$ cat src/rtl/dmem_port_arbiter.sv
// Two-master arbiter/sequencer for the single data-memory port: latches one request per
// grant, screens alignment/range, drives the memory bus for one cycle, then returns data/error.
module dmem_port_arbiter #(
  parameter int DEPTH      = 256,
  parameter bit FIXED_PRIO = 1'b0
) (
  input  logic        clk,
  input  logic        rst,
  input  logic        m0_req,
  input  logic        m0_we,
  input  logic [31:0] m0_addr,
  input  logic [2:0]  m0_rw_type,
  input  logic [31:0] m0_wdata,
  output logic        m0_gnt,
  output logic        m0_rvalid,
  output logic [31:0] m0_rdata,
  output logic        m0_err,
  input  logic        m1_req,
  input  logic        m1_we,
  input  logic [31:0] m1_addr,
  input  logic [2:0]  m1_rw_type,
  input  logic [31:0] m1_wdata,
  output logic        m1_gnt,
  output logic        m1_rvalid,
  output logic [31:0] m1_rdata,
  output logic        m1_err,
  output logic        mem_wr_en,
  output logic        mem_rd_en,
  output logic [31:0] mem_addr,
  output logic [2:0]  mem_rw_type,
  output logic [31:0] mem_data_in,
  input  logic [31:0] mem_data_out
);

  typedef enum logic [1:0] {S_IDLE = 2'd0, S_ACCESS = 2'd1, S_RESP = 2'd2} state_t;

  localparam logic [30:0] DEPTH_W = 31'(DEPTH);

  state_t      state_q, state_d;
  logic        last_grant_q, idx_q, we_q, err_q;
  logic [31:0] addr_q, wdata_q, rdata_q;
  logic [2:0]  type_q;

  logic        win, latch_en, sel_we, sel_err;
  logic [31:0] sel_addr, sel_wdata;
  logic [2:0]  sel_type;

  // Winner selection and request screening happen on the raw inputs, ahead of the latch.
  always_comb begin
    win = m1_req;
    if (m0_req && m1_req) win = FIXED_PRIO ? 1'b0 : ~last_grant_q;
    sel_we    = win ? m1_we      : m0_we;
    sel_addr  = win ? m1_addr    : m0_addr;
    sel_type  = win ? m1_rw_type : m0_rw_type;
    sel_wdata = win ? m1_wdata   : m0_wdata;
    case (sel_type[1:0])
      2'b01:   sel_err = sel_addr[0];
      2'b10:   sel_err = |sel_addr[1:0];
      2'b11:   sel_err = 1'b1;
      default: sel_err = 1'b0;
    endcase
    if ({1'b0, sel_addr[31:2]} >= DEPTH_W) sel_err = 1'b1;
  end

  always_comb begin
    state_d     = state_q;
    latch_en    = 1'b0;
    m0_gnt      = 1'b0;
    m1_gnt      = 1'b0;
    m0_rvalid   = 1'b0;
    m1_rvalid   = 1'b0;
    m0_rdata    = '0;
    m1_rdata    = '0;
    m0_err      = 1'b0;
    m1_err      = 1'b0;
    mem_wr_en   = 1'b0;
    mem_rd_en   = 1'b0;
    mem_addr    = addr_q;
    mem_rw_type = type_q;
    mem_data_in = wdata_q;
    case (state_q)
      S_IDLE, S_RESP: begin
        if (state_q == S_RESP) begin
          m0_rvalid = ~idx_q;
          m1_rvalid = idx_q;
          m0_rdata  = idx_q ? '0 : rdata_q;
          m1_rdata  = idx_q ? rdata_q : '0;
          m0_err    = ~idx_q & err_q;
          m1_err    = idx_q & err_q;
        end
        if (m0_req || m1_req) begin
          latch_en = 1'b1;
          state_d  = S_ACCESS;
        end else begin
          state_d  = S_IDLE;
        end
      end
      S_ACCESS: begin
        state_d   = S_RESP;
        m0_gnt    = ~idx_q;
        m1_gnt    = idx_q;
        mem_wr_en = we_q & ~err_q;
        mem_rd_en = ~we_q & ~err_q;
      end
      default: state_d = S_IDLE;
    endcase
  end

  always_ff @(posedge clk or posedge rst) begin
    if (rst) begin
      state_q      <= S_IDLE;
      last_grant_q <= 1'b1;
      idx_q        <= 1'b0;
      we_q         <= 1'b0;
      err_q        <= 1'b0;
      addr_q       <= '0;
      type_q       <= '0;
      wdata_q      <= '0;
      rdata_q      <= '0;
    end else begin
      state_q <= state_d;
      if (latch_en) begin
        idx_q        <= win;
        last_grant_q <= win;
        we_q         <= sel_we;
        err_q        <= sel_err;
        addr_q       <= sel_addr;
        type_q       <= sel_type;
        wdata_q      <= sel_wdata;
      end
      // Read data is sampled at the same edge the store commits; stores and errors return 0.
      if (state_q == S_ACCESS) rdata_q <= (~we_q & ~err_q) ? mem_data_out : '0;
    end
  end

endmodule

$ cat config.mk
export PLATFORM = ihp-sg13g2
export DESIGN_NAME = dmem_port_arbiter
export DESIGN_NICKNAME = d
export VERILOG_FILES = /design/src/rtl/dmem_port_arbiter.sv
export SDC_FILE = /design/constraint.sdc
export NUM_CORES = 1
export LEC_CHECK = 0
export BUFFER_PORTS_ARGS = -buffer_cell sg13g2_buf_4
export CORE_ASPECT_RATIO = 1.4
export CORE_UTILIZATION = 47
export CTS_BUF_LIST = sg13g2_buf_8
export DETAILED_ROUTE_END_ITERATION = 10
export MAX_ROUTING_LAYER = Metal4
export PLACE_DENSITY = 0.83
export SYNTH_ARGS = -nofsm -noshare
export SYNTH_HDL_FRONTEND = slang
export SYNTH_SLANG_ARGS = --single-unit
export TNS_END_PERCENT = 10
$ cat constraint.sdc
create_clock -name clk -period 2.84 [get_ports clk]
set_clock_uncertainty 0.05 [all_clocks]
set_input_delay 0.284 -clock clk [delete_from_list [all_inputs] [get_ports clk]]
set_output_delay 0.284 -clock clk [all_outputs]
set_load 0.01 [all_outputs]
**Word-level counts from Yosys, hierarchy flattened**

Cells that the tools add are included.

- Register bits after elaboration: 105
- Bits of input ports: 172
- Output and inout bits: 139
- Word-level logic and storage cells: 58

- Magnitude comparators: 1
- Equal/unequal tests: 5
- Multiplexer cells: 30
- Bitwise operators: 8
- Reduce and logical (&&, ||, !) cells: 5

Operators with widths:

| cell | number |
|---|---|
| $mux W32 | 9 |
| $ge A30 B9 Y1 const B | 1 |
| $mux W1 | 18 |
| $eq A2 B2 Y1 const B | 3 |
| $and A1 B1 Y1 | 4 |
| $eq A2 B1 Y1 const B | 2 |
| $not A1 Y1 | 4 |
| $pmux W2 S2 | 1 |
| $reduce_or A2 Y1 | 2 |
| $mux W3 | 1 |
| $pmux W1 S3 | 1 |
| $logic_not A2 Y1 | 1 |
| $logic_and A1 B1 Y1 | 1 |
| $logic_or A1 B1 Y1 | 1 |

**Longest topological paths before layout**

Gate-level depths: netlist (run 1).

- Word-level depth: 6
- Gate-level depth with buffers: 8
- Gate-level depth less buffers: 6

**Worst setup path before layout (run 1)**

OpenSTA, ideal clock, no wires.

- Path type: input-to-reg
- Start: in m0_req
- End: reg err_q
- Library setup time: 0.130 ns
- Data arrival time: 0.909 ns
- Data required time: 2.660 ns
- Setup slack: 1.750 ns
- Cell stages on the path: 7
- Path buffers: 1
- Path through: nand2b_2 > and2_2 > buf_8 > mux2_2 > nor3_1 > or2_1 > a22oi_1

- Cells in the longest elaborated chain, start to end: 6
- Elaborated cells on any way between the ends: 14
- Classes of those cells: 1 x order compare; 3 x eq/ne; 7 x mux; 3 x reduce/logical

RTL lines:

| element | line | text |
|---|---|---|
| start, declared | 9 | `input logic m0_req,` |
| parallel branches: the longest is 6 deep, another holds $ge A30 B9 Y1 | - |  |
| end signal, assigned | 126 | `err_q <= sel_err;` |
| end, declared | 40 | `logic last_grant_q, idx_q, we_q, err_q;` |

Parallel ways; which one is timed is not known.
A chain may end at the register's enable or synchronous reset.

**Worst setup path after layout (run 1)**

- Start: reg state_q[0]
- End: out m1_rdata[27]

- Cells in the longest elaborated chain, start to end: 3
- Elaborated cells on any way between the ends: 5
- Classes of those cells: 1 x eq/ne; 2 x mux; 2 x reduce/logical

RTL lines:

| element | line | text |
|---|---|---|
| start, declared | 39 | `state_t state_q, state_d;` |
| start signal, assigned | 121 | `state_q <= state_d;` |
| $eq A2 B2 Y1 / $logic_not A2 Y1 (equally long branches) | 81, 83 |  |
| $mux W32 / $reduce_or A2 Y1 (equally long branches) | 83, 81 |  |
| $mux W32 * | 81 | `case (state_q)` |
| end, declared | 25 | `output logic [31:0] m1_rdata,` |

Every way passes the cells marked *; elsewhere a longest branch is shown, timed or not.

==> metrics.yaml, run 1 <==
run_status:
  outcome: "complete, but fails checks"
  violations: "fanout limit"
clock_network:
  post_cts_resized: 0
  clock_sink_count: 105
  cts_tree: "done"
  cts_setup_buffers: 0
  root_buffer: "buf_8"
  clk_path_buf_depth: 2
  hold_buffers: 0
  clk_transition_reported_paths_ns: 0.03
  cts_made_buffers: 17
  htreeDepth: 4
  clk_latency_ns: 0.22
global_routing:
  busiest_layer: "Metal2"
  track_usage_pct: 16.0
  grt_use_metal4_pct: 0.214
  grt.metal2_usage_pct: 29.9
  grt-ovfl-total: 0
  grt_pass1_wl_mm: 38.6
  grtUsagemetal3_pct: 17.3
  grt_pass1_vias: 5115
  antenna_found_initial: 0
  grt_start_max_net_pins: 17
drt:
  via_per_inst: 5.60
  ant_nets: 0
  dr_wl_metal3_mm: 11.3
  wire_per_inst_um: 30.3
  wl_metal2_mm: 13.7
  vias: 4763
  drt_pass1_iterations: 4
  metal4_length_um: 767
  routed_wl_mm: 25.8
  drt-initial-drc-count: 285
  drc: 0
worst_setup_path:
  slowest_delay_ns: 0.20
  required_ns: 2.51
  rr_worst_depth: 7
  end_kind: "primary output"
  crit_arrival_ns: 1.38
  crit_family: "buffers and inverters"
  worst-path-stages: 7
  cp_max_fo: 8
  path_class: "reg -> out"
  cp_slowest_cell: "dfrbpq_1"
  crit_chain: "inv_1, and3_1, buf_1, buf_1, buf_1, and2_1, buf_4"
  cp_common_cell: "buf_1"
  startpoint_type: "flip-flop"
  crit_buf_inv: 5
sta:
  period_share_pct: 60.2
  max_clock_freq_mhz: 585
  maxSlewHeadroom_pct: 85.8
  setup_viol: 0
  finalHoldViolCount: 0
  period_minus_slack_ns: 1.71
  worst_pin_slew_ns: 0.355
  setup_tns_ns: 0
  rsz0062_at_grt: "false"
  final_max_slew_viol_count: 0
  fin_ws_ns: 1.13
  drv_fanout: 1
die:
  die_x_um: 153
  ioPinCount: 311
  core_um2: 19000
  num_rows: 43
  die_area_um2: 30600
  start_util_pct: 48.0
  die_h_um: 200
  nWellTaps: 0
yosys:
  yosys.area.top_type: "dfrbpq_1"
  post_synth_inst_count: 492
  synth_seq_cells: 105
  synth_top_area_share_pct: 56.3
  synth_flop_cell: "dfrbpq_1"
  synth-seq-area-share_pct: 56.3
  synthDistinctLibCells: 25
  syn_nets: 664
  postSynthAreaPerCell_um2: 18.6
  yosys_warnings: 1
  synth.cell_area_um2: 9140
  ys_top_cells_by_area: "dfrbpq_1, mux2_1, a22oi_1"
power_and_ir_drop:
  leakagePower_uw: 0.450
  p_total_uw: 3950
  power_density_nw_per_um2: 281
  irDropWorstVdd_mv: 4.01
final_layout:
  n_antenna_cell: 0
  area_growth_pct: 53.9
  layout_common_cells: "buf_4, dfrbpq_1, inv_1"
  nFillCells: 810
  drive_gt1_share_pct: 39.2
  final_common_cell: "buf_4"
  nets: 1017
place:
  hpwl_mm: 22.5
  dp_slack_ns: 1.17
  gp_congestion: 0.757
  portBuffers: 310
run:
  max_cap_viol_count: 0
worst_hold_path:
  hold_path_class: "in -> reg"
  hold-path-cell-count: 3
-- path summary, 6_finish.rpt --
path	slack, ns	startpoint	end
max in group asynchronous	1.63	rst	mem_addr[29]$_DFFE_PP0P_
setup / recovery	1.13	state_q[0]$_DFF_PP0_	m1_rdata[27]
min in group asynchronous	0.37	rst	mem_data_in[30]$_DFFE_PP0P_
hold reg to reg	0.25	mem_data_in[11]$_DFFE_PP0P_	mem_data_in[11]$_DFFE_PP0P_
setup reg to reg	1.28	state_q[0]$_DFF_PP0_	mem_addr[6]$_DFFE_PP0P_
hold / removal	0.19	mem_data_out[5]	rdata_q[5]$_DFFE_PP0P_
-- routing by layer --
layer   up-vias  share of wire [%]
Metal1     2472                  -
Metal2     2186                 53
Metal3      105                 44
Metal4        0                3.0
Metal5        -                  0
-- synth_stat cells (4+ instances only) --
| cell type | instances |
|---|---|
| buf_1 | 13 |
| o21ai_1 | 43 |
| buf_2 | 10 |
| and2_1 | 67 |
| dfrbpq_1 | 105 |
| nor4_1 | 8 |
| nand4_1 | 4 |
| buf_8 | 8 |
| buf_4 | 5 |
| inv_1 | 78 |
| nor3_1 | 5 |
| nor2_1 | 5 |
| a22oi_1 | 75 |
| mux2_1 | 51 |
-- worst register-to-register path: cells and delay by family (launching register included) --
kind,cells,stage delay (ns)
DFF,1,0.20
AOI/OAI and AO/OA,3,0.35
and+or+nand+nor,1,0.33
buffers and inverters,3,0.50
-- stage by stage --
stage / cells / utilization [%] / hold WS [ns] / area, um^2
final: 850 / 73.9 / 0.187 / 14100
after global routing: 850 / 73.9 / 0.170 / 14100
after CTS: 850 / 73.9 / 0.172 / 14100
after detailed placement: 826 / 71.6 / 0.244 / 13600
after global placement: 826 / 71.6 / 0.243 / 13600
after floorplan: 492 / - / 0.239 / 9140
-- report_power, final --
part           switching [uW]  internal, uW  total (uW)
combinational             343           463         806
clock                     340           444         784
sequential               84.6          2270        2360
total                     768          3180        3950
-- state kept, by name, summed over array words and instances (netlist names) --
register / flops
mem_rw_type: 3
last_grant_q: 1
idx_q: 1
rdata_q: 32
mem_data_in: 32
state_q: 2
we_q: 1
err_q: 1
mem_addr: 32
-- cells by family (layout without fill, tap and decap cells) --
group / Yosys count / after routing / share of synthesized area [%]
flip-flops: 105 / 105 / 56.3
buffers and inverters: 116 / 474 / 9.69
AO/OA/AOI/OAI: 122 / 122 / 13.7
AND/OR/NAND/NOR: 97 / 97 / 9.93
multiplexers: 52 / 52 / 10.3
-- area by class of cell --
| type | count | area (um^2) | share of cell area [%] |
|---|---|---|---|
| clock inverter | 7 | 38.1 | 0.271 |
| multi-input combinational | 271 | 3110 | 22.1 |
| clock buffer | 17 | 401 | 2.85 |
| timing repair buffer | 370 | 4940 | 35.1 |
| sequential | 105 | 5140 | 36.6 |
| inverter | 80 | 439 | 3.12 |
Power figures use the tool's default switching activity.
==> run 2: changes to the inputs <==
--- a/config.mk
+++ b/config.mk
@@ -7,11 +7,11 @@
 export LEC_CHECK = 0
 export BUFFER_PORTS_ARGS = -buffer_cell sg13g2_buf_4
 export CORE_ASPECT_RATIO = 1.4
-export CORE_UTILIZATION = 47
+export CORE_UTILIZATION = 43
 export CTS_BUF_LIST = sg13g2_buf_8
 export DETAILED_ROUTE_END_ITERATION = 10
 export MAX_ROUTING_LAYER = Metal4
-export PLACE_DENSITY = 0.83
+export PLACE_DENSITY = 0.8
 export SYNTH_ARGS = -nofsm -noshare
 export SYNTH_HDL_FRONTEND = slang
 export SYNTH_SLANG_ARGS = --single-unit
==> constraint.sdc (replaced) <==
create_clock -name clk -period 1.4 [get_ports clk]
set_clock_uncertainty 0.05 [all_clocks]
set_input_delay 0.14 -clock clk [delete_from_list [all_inputs] [get_ports clk]]
set_output_delay 0.14 -clock clk [all_outputs]
set_load 0.01 [all_outputs]
==> run 2 against run 1 <==
The flow still finishes with violations (fanout limit). Wire length grew 2.7%. Clock power up 110%. Sequential share of layout area down 0.53 points. Hold slack worse by 0.15 ns. Core utilization fell by 5.6 points. Via count up 0.80%. Sequential power grew 100%. Die area rose by 7.4%. Power rose by 100%. Critical path depth is 1 lower. Flip-flop and latch count did not move. Non-clock buffer count is 15 higher. Largest power group unchanged.
==> metrics.yaml, run 2 (same netlist as run 1, synthesis figures left out) <==
drt:
  drt_pass1_iterations: 4  # unchanged
  wl_metal2_mm: 14.5  # was 13.7 mm
  drt-initial-drc-count: 220  # was 285
  ant_nets: 0  # unchanged
  wire_per_inst_um: 30.6  # was 30.3 um
  dr_wl_metal3_mm: 11.6  # was 11.3 mm
  routed_wl_mm: 26.5  # was 25.8 mm
  drc: 0  # unchanged
  metal4_length_um: 390  # was 767 um
  vias: 4801  # was 4763
  via_per_inst: 5.55  # was 5.60
worst_setup_path:
  required_ns: 1.21  # was 2.51 ns
  crit_arrival_ns: 1.15  # was 1.38 ns
  cp_max_fo: 8  # unchanged
  r2r-start: "state_q[0]$_DFF_PP0_"  # unchanged
  startpoint_type: "flip-flop"  # unchanged
  regToRegSetupSlack_ns: 0.13  # was 1.28 ns
  end_kind: "primary output"  # unchanged
  rr_worst_depth: 7  # unchanged
  path_class: "reg -> out"  # unchanged
  reg2reg_to: "mem_data_in[1]$_DFFE_PP0P_"  # was mem_addr[6]$_DFFE_PP0P_
die:
  start_util_pct: 43.7  # was 48.0%
  core_um2: 20900  # was 19000 um^2
  nWellTaps: 0  # unchanged
  die_h_um: 207  # was 200 um
  die_area_um2: 32800  # was 30600 um^2
  num_rows: 45  # was 43
  die_x_um: 158  # was 153 um
  ioPinCount: 311  # unchanged
final_layout:
  nets: 1032  # was 1017
  final_common_cell: "buf_4"  # unchanged
  fin_area_um2: 14300  # was 14100 um^2
  area_growth_pct: 56.2  # was 53.9%
  layout_common_cells: "buf_4, dfrbpq_1, inv_1"  # unchanged
  n_antenna_cell: 0  # unchanged
  drive_gt1_share_pct: 41.3  # was 39.2%
  final_util_pct: 68.3  # was 73.9%
power_and_ir_drop:
  leakagePower_uw: 0.554  # was 0.450 uW
  p_clk_share_pct: 19.9  # about the same
  power_density_nw_per_um2: 565  # was 281 nW/um^2
  swShare_pct: 19.6  # was 19.4%
  irDropWorstVdd_mv: 13.5  # was 4.01 mV
  p_switching_uw: 1580  # was 768 uW
  pwr-share-comb_pct: 20.8  # was 20.4%
  p_int_uw: 6490  # was 3180 uW
  seq_power_share_pct: 59.3  # was 59.7%
sta:
  setup_tns_ns: 0  # unchanged
  period_minus_slack_ns: 1.34
  rsz0062_at_grt: "false"  # unchanged
  max_clock_freq_mhz: 746
  finalHoldViolCount: 0  # unchanged
  period_share_pct: 95.7
  drv_fanout: 1  # unchanged
  final_max_slew_viol_count: 0  # unchanged
  setup_viol: 0  # unchanged
  whs_ns: 0.0410  # was 0.187 ns
  worst_pin_slew_ns: 0.236  # was 0.355 ns
  maxSlewHeadroom_pct: 90.6  # was 85.8%
clock_network:
  clk_latency_ns: 0.22  # about the same
  clk_path_buf_depth: 2  # unchanged
  hold_buffers: 0  # unchanged
  cts_tree: "done"  # unchanged
  cts_made_buffers: 17  # unchanged
  htreeDepth: 4  # unchanged
  clock_sink_count: 105  # unchanged
  root_buffer: "buf_8"  # unchanged
  clk_transition_reported_paths_ns: 0.03  # about the same
global_routing:
  grt_pass1_vias: 5156  # was 5115
  grt_start_max_net_pins: 17  # unchanged
  grt_pass1_wl_mm: 38.3  # was 38.6 mm
  track_usage_pct: 14.4  # was 16.0%
  antenna_found_initial: 0  # unchanged
  grt-ovfl-total: 0  # unchanged
run_status:
  outcome: "complete, but fails checks"  # unchanged
  violations: "fanout limit"  # unchanged
worst_hold_path:
  hold-path-cell-count: 3  # unchanged
  hold_path_class: "in -> reg"  # unchanged
  hp-start: "mem_data_out[3]"  # was mem_data_out[5]
  holdPathEnd: "rdata_q[3]$_DFFE_PP0P_"  # was rdata_q[5]$_DFFE_PP0P_
place:
  portBuffers: 310  # unchanged
  gp_congestion: 0.774  # was 0.757
  place_area_um2: 13800  # was 13600 um^2
  hpwl_mm: 22.9  # was 22.5 mm
run:
  max_cap_viol_count: 0  # unchanged
run 2: stage by stage:
step / std cells / power [uW] / worst slack, ns
floorplan: 492 / 5460 / 0.0833
global placement: 837 / 6460 / 0.178
detailed placement: 838 / 6510 / 0.151
CTS: 862 / 8120 / 0.000160
global route: 865 / 8350 / 0.00256
finish: 865 / 8070 / 0.0602
run 2: worst max path at each step:
| stage | depth (start not counted) | from | to | slack (ns) |
|---|---|---|---|---|
| floorplan | 1 | rst | err_q$_DFFE_PP0P_ | 0.08 |
| CTS | 6 | state_q[0]$_DFF_PP0_ | m1_rdata[23] | 0.0002 |
| detailed placement | 6 | last_grant_q$_DFFE_PP1P_ | mem_addr[25]$_DFFE_PP0P_ | 0.15 |
| finish | 6 | state_q[0]$_DFF_PP0_ | m1_rdata[3] | 0.06 |
| global route | 6 | state_q[0]$_DFF_PP0_ | m1_rdata[5] | 0.003 |
| global placement | 7 | last_grant_q$_DFFE_PP1P_ | err_q$_DFFE_PP0P_ | 0.18 |
run 2: layout make-up:
class | instances | area (um^2)
Timing Repair Buffer | 385 | 5130
Sequential cell | 105 | 5140
Inverter | 80 | 441
Clock inverter | 7 | 38.1
Multi-Input combinational cell | 271 | 3120
Fill cell | 962 | 6630
Clock buffer | 17 | 401
run 2: timing repair:
item | 4_1_cts | 5_1_grt
pin swaps | 0 | 1
setup endpoints to repair | 12 | 33
setup buffers | 0 | 3
resized for setup | 1 | 2
run 2: power by group through the flow:
stage	Sequential, uW	Combinational [uW]	Clock [uW]
CTS	4790	1690	1640
finish	4780	1680	1610
global placement	4810	1650	0
global route	4820	1800	1730
floorplan	4860	594	0
detailed placement	4820	1690	0
run 2: critical path, stage by stage (launching register included):
cell and delay (ns):
dfrbpq_1 0.20, inv_1 0.07, and3_2 0.16, buf_2 0.10
buf_1 0.15, and2_1 0.14, buf_4 0.10
run 2: metal layers:
metal / global-route usage (%) / vias up / share of wire, %
Metal5: - / - / 0
Metal1: - / 2500 / -
Metal3: 15.9 / 76 / 44
Metal4: 0.0817 / 0 / 1.5
Metal2: 26.9 / 2225 / 55
==> run 3: changes to the inputs <==
--- a/config.mk
+++ b/config.mk
@@ -6,12 +6,13 @@
 export NUM_CORES = 1
 export LEC_CHECK = 0
 export BUFFER_PORTS_ARGS = -buffer_cell sg13g2_buf_4
+export CELL_PAD_IN_SITES_DETAIL_PLACEMENT = 1
+export CELL_PAD_IN_SITES_GLOBAL_PLACEMENT = 1
 export CORE_ASPECT_RATIO = 1.4
-export CORE_UTILIZATION = 43
-export CTS_BUF_LIST = sg13g2_buf_8
+export CORE_UTILIZATION = 32
 export DETAILED_ROUTE_END_ITERATION = 10
 export MAX_ROUTING_LAYER = Metal4
-export PLACE_DENSITY = 0.8
+export PLACE_DENSITY_LB_ADDON = 0.1
 export SYNTH_ARGS = -nofsm -noshare
 export SYNTH_HDL_FRONTEND = slang
 export SYNTH_SLANG_ARGS = --single-unit
==> run 3 against run 2 <==
The flow still finishes with violations (fanout limit). Core utilization fell by 11 points. Non-clock buffer count is 87 higher. Via count rose by 8.8%. Largest power group unchanged. Worst setup slack better by 0.032 ns. Flip-flop and latch count unchanged. Power rose by 15%. Sequential power about the same. Highest routed layer unchanged. Critical path depth stayed put. Global-route usage is 0.63 points lower. Clock power up 61%.
==> metrics.yaml, run 3 (same netlist as run 1, synthesis figures left out) <==
final_layout:
  fin_cells: 952  # was 865
  area_growth_pct: 76.1  # was 56.2%
  multiInputGateArea_um2: 3120  # unchanged
  n_antenna_cell: 0  # unchanged
  nFillCells: 1746  # was 962
  drive_gt1_share_pct: 38.2  # was 41.3%
  area.sequential_um2: 5150  # was 5140 um^2
  fin_area_um2: 16100  # was 14300 um^2
  final_common_cell: "buf_4"  # unchanged
  nets: 1119  # was 1032
  layout_common_cells: "buf_4, dfrbpq_1, inv_1"  # unchanged
global_routing:
  grt_pass1_vias: 6042  # was 5156
  grt-ovfl-total: 0  # unchanged
  track_usage_pct: 13.8  # was 14.4%
  grt_pass1_wl_mm: 46.1  # was 38.3 mm
  antenna_found_initial: 0  # unchanged
  grt_start_max_net_pins: 17  # unchanged
place:
  dp_cells: 843  # was 838
  hpwl_mm: 24.7  # was 22.9 mm
  gp_congestion: 0.765  # was 0.774
  portBuffers: 310  # unchanged
  place_area_um2: 13900  # was 13800 um^2
sta:
  max_clock_freq_mhz: 765  # was 746 MHz
  drv_fanout: 1  # unchanged
  rsz0062_at_grt: "false"  # unchanged
  period_share_pct: 93.4  # was 95.7%
  setup_tns_ns: 0  # unchanged
  finalHoldViolCount: 0  # unchanged
  setup_viol: 0  # unchanged
  period_minus_slack_ns: 1.31  # was 1.34 ns
  final_max_slew_viol_count: 0  # unchanged
  maxSlewHeadroom_pct: 90.6  # about the same
  whs_ns: 0.0103  # was 0.0410 ns
  worst_pin_slew_ns: 0.237  # was 0.236 ns
clock_network:
  clk_latency_ns: 0.29  # was 0.22 ns
  clk_path_buf_depth: 2  # unchanged
  root_buffer: "buf_8"  # unchanged
  cts_made_buffers: 17  # unchanged
  clk_transition_reported_paths_ns: 0.03  # about the same
  cts_tree: "done"  # unchanged
  htreeDepth: 4  # unchanged
  clock_sink_count: 105  # unchanged
power_and_ir_drop:
  power_density_nw_per_um2: 576  # was 565 nW/um^2
  irDropWorstVdd_mv: 12.9  # was 13.5 mV
  leakagePower_uw: 0.820  # was 0.554 uW
  p_total_uw: 9260  # was 8070 uW
drt:
  routed_wl_mm: 30.9  # was 26.5 mm
  vias: 5225  # was 4801
  wire_per_inst_um: 32.5  # was 30.6 um
  via_per_inst: 5.49  # was 5.55
  drc: 0  # unchanged
  drt_pass1_iterations: 4  # unchanged
  ant_nets: 0  # unchanged
  drt-initial-drc-count: 221  # was 220
run_status:
  outcome: "complete, but fails checks"  # unchanged
  violations: "fanout limit"  # unchanged
die:
  start_util_pct: 32.7  # was 43.7%
  die_h_um: 235  # was 207 um
  die_area_um2: 41800  # was 32800 um^2
  die_x_um: 178  # was 158 um
  num_rows: 52  # was 45
  core_um2: 27900  # was 20900 um^2
  nWellTaps: 0  # unchanged
  ioPinCount: 311  # unchanged
worst_setup_path:
  required_ns: 1.21  # about the same
  path_class: "reg -> out"  # unchanged
  crit_arrival_ns: 1.12  # was 1.15 ns
  startpoint_type: "flip-flop"  # unchanged
  end_kind: "primary output"  # unchanged
  cp_max_fo: 8  # unchanged
worst_hold_path:
  hold_path_class: "in -> reg"  # unchanged
run:
  max_cap_viol_count: 0  # unchanged
run 3: cell count changes in the layout (fill, tap and decap cells not counted):
cell,before,now
buf_4,311,316
buf_1,54,53
buf_16,0,16
buf_8,20,7
dlygate4sd3_1,0,83
dfrbpq_2,0,2
dfrbpq_1,105,103
buf_2,17,14
run 3: per-layer routing:
metal | vias up | track usage, % | routed length, um
Metal3 | 82 | 15.4 | 13600
Metal2 | 2468 | 24.8 | 16500
Metal5 | - | - | 0
Metal1 | 2675 | - | -
Metal4 | 0 | 0.662 | 769
run 3: cell type report:
cell class,count,share of cell area (%)
Clock inverter,7,0.237
Multi-Input combinational cell,271,19.4
Clock buffer,17,4.66
Inverter,80,2.74
Sequential cell,105,32.0
Timing Repair Buffer,472,41.0
run 3: stage by stage:
step / utilization (%) / worst slack [ns]
2_1_floorplan: - / 0.0833
3_3_place_gp: 49.7 / 0.198
3_5_place_dp: 49.7 / 0.134
4_1_cts: 57.4 / 0.00120
5_1_grt: 57.6 / 0.00476
6_report: 57.6 / 0.0925
run 3: worst paths after layout:
check	cells after the start	slack, ns	to	startpoint
max	6	0.09	m0_rdata[30]	state_q[1]$_DFF_PP0_
min	3	0.01	mem_addr[5]$_DFFE_PP0P_	m1_addr[5]
max reg2reg	7	0.14	mem_data_in[0]$_DFFE_PP0P_	last_grant_q$_DFFE_PP1P_
min reg2reg	2	0.25	mem_data_in[1]$_DFFE_PP0P_	mem_data_in[1]$_DFFE_PP0P_
max in group asynchronous	5	0.72	mem_addr[5]$_DFFE_PP0P_	rst
min in group asynchronous	3	0.12	rdata_q[14]$_DFFE_PP0P_	rst
run 3: repair_timing:
| action | in CTS | in global routing |
|---|---|---|
| endpoints found under the hold margin | 64 | 1 |
| pin swaps | 1 | 0 |
| gates cloned | 0 | 0 |
| hold buffers | 82 | 1 |
| resized for setup | 4 | 10 |
| setup buffers | 1 | 1 |
| endpoints found under the setup margin | 42 | 48 |
run 3: power by group:
part           switching [uW]  internal, uW
Combinational             755          1110
Clock                     874          1720
Sequential                180          4620
run 3: worst max-delay path: stages (launching register included):
cell and delay (ns):
dfrbpq_1 0.19, inv_2 0.04, nor3_2 0.10, buf_4 0.15, buf_1 0.12, and2_1 0.12, buf_4 0.10
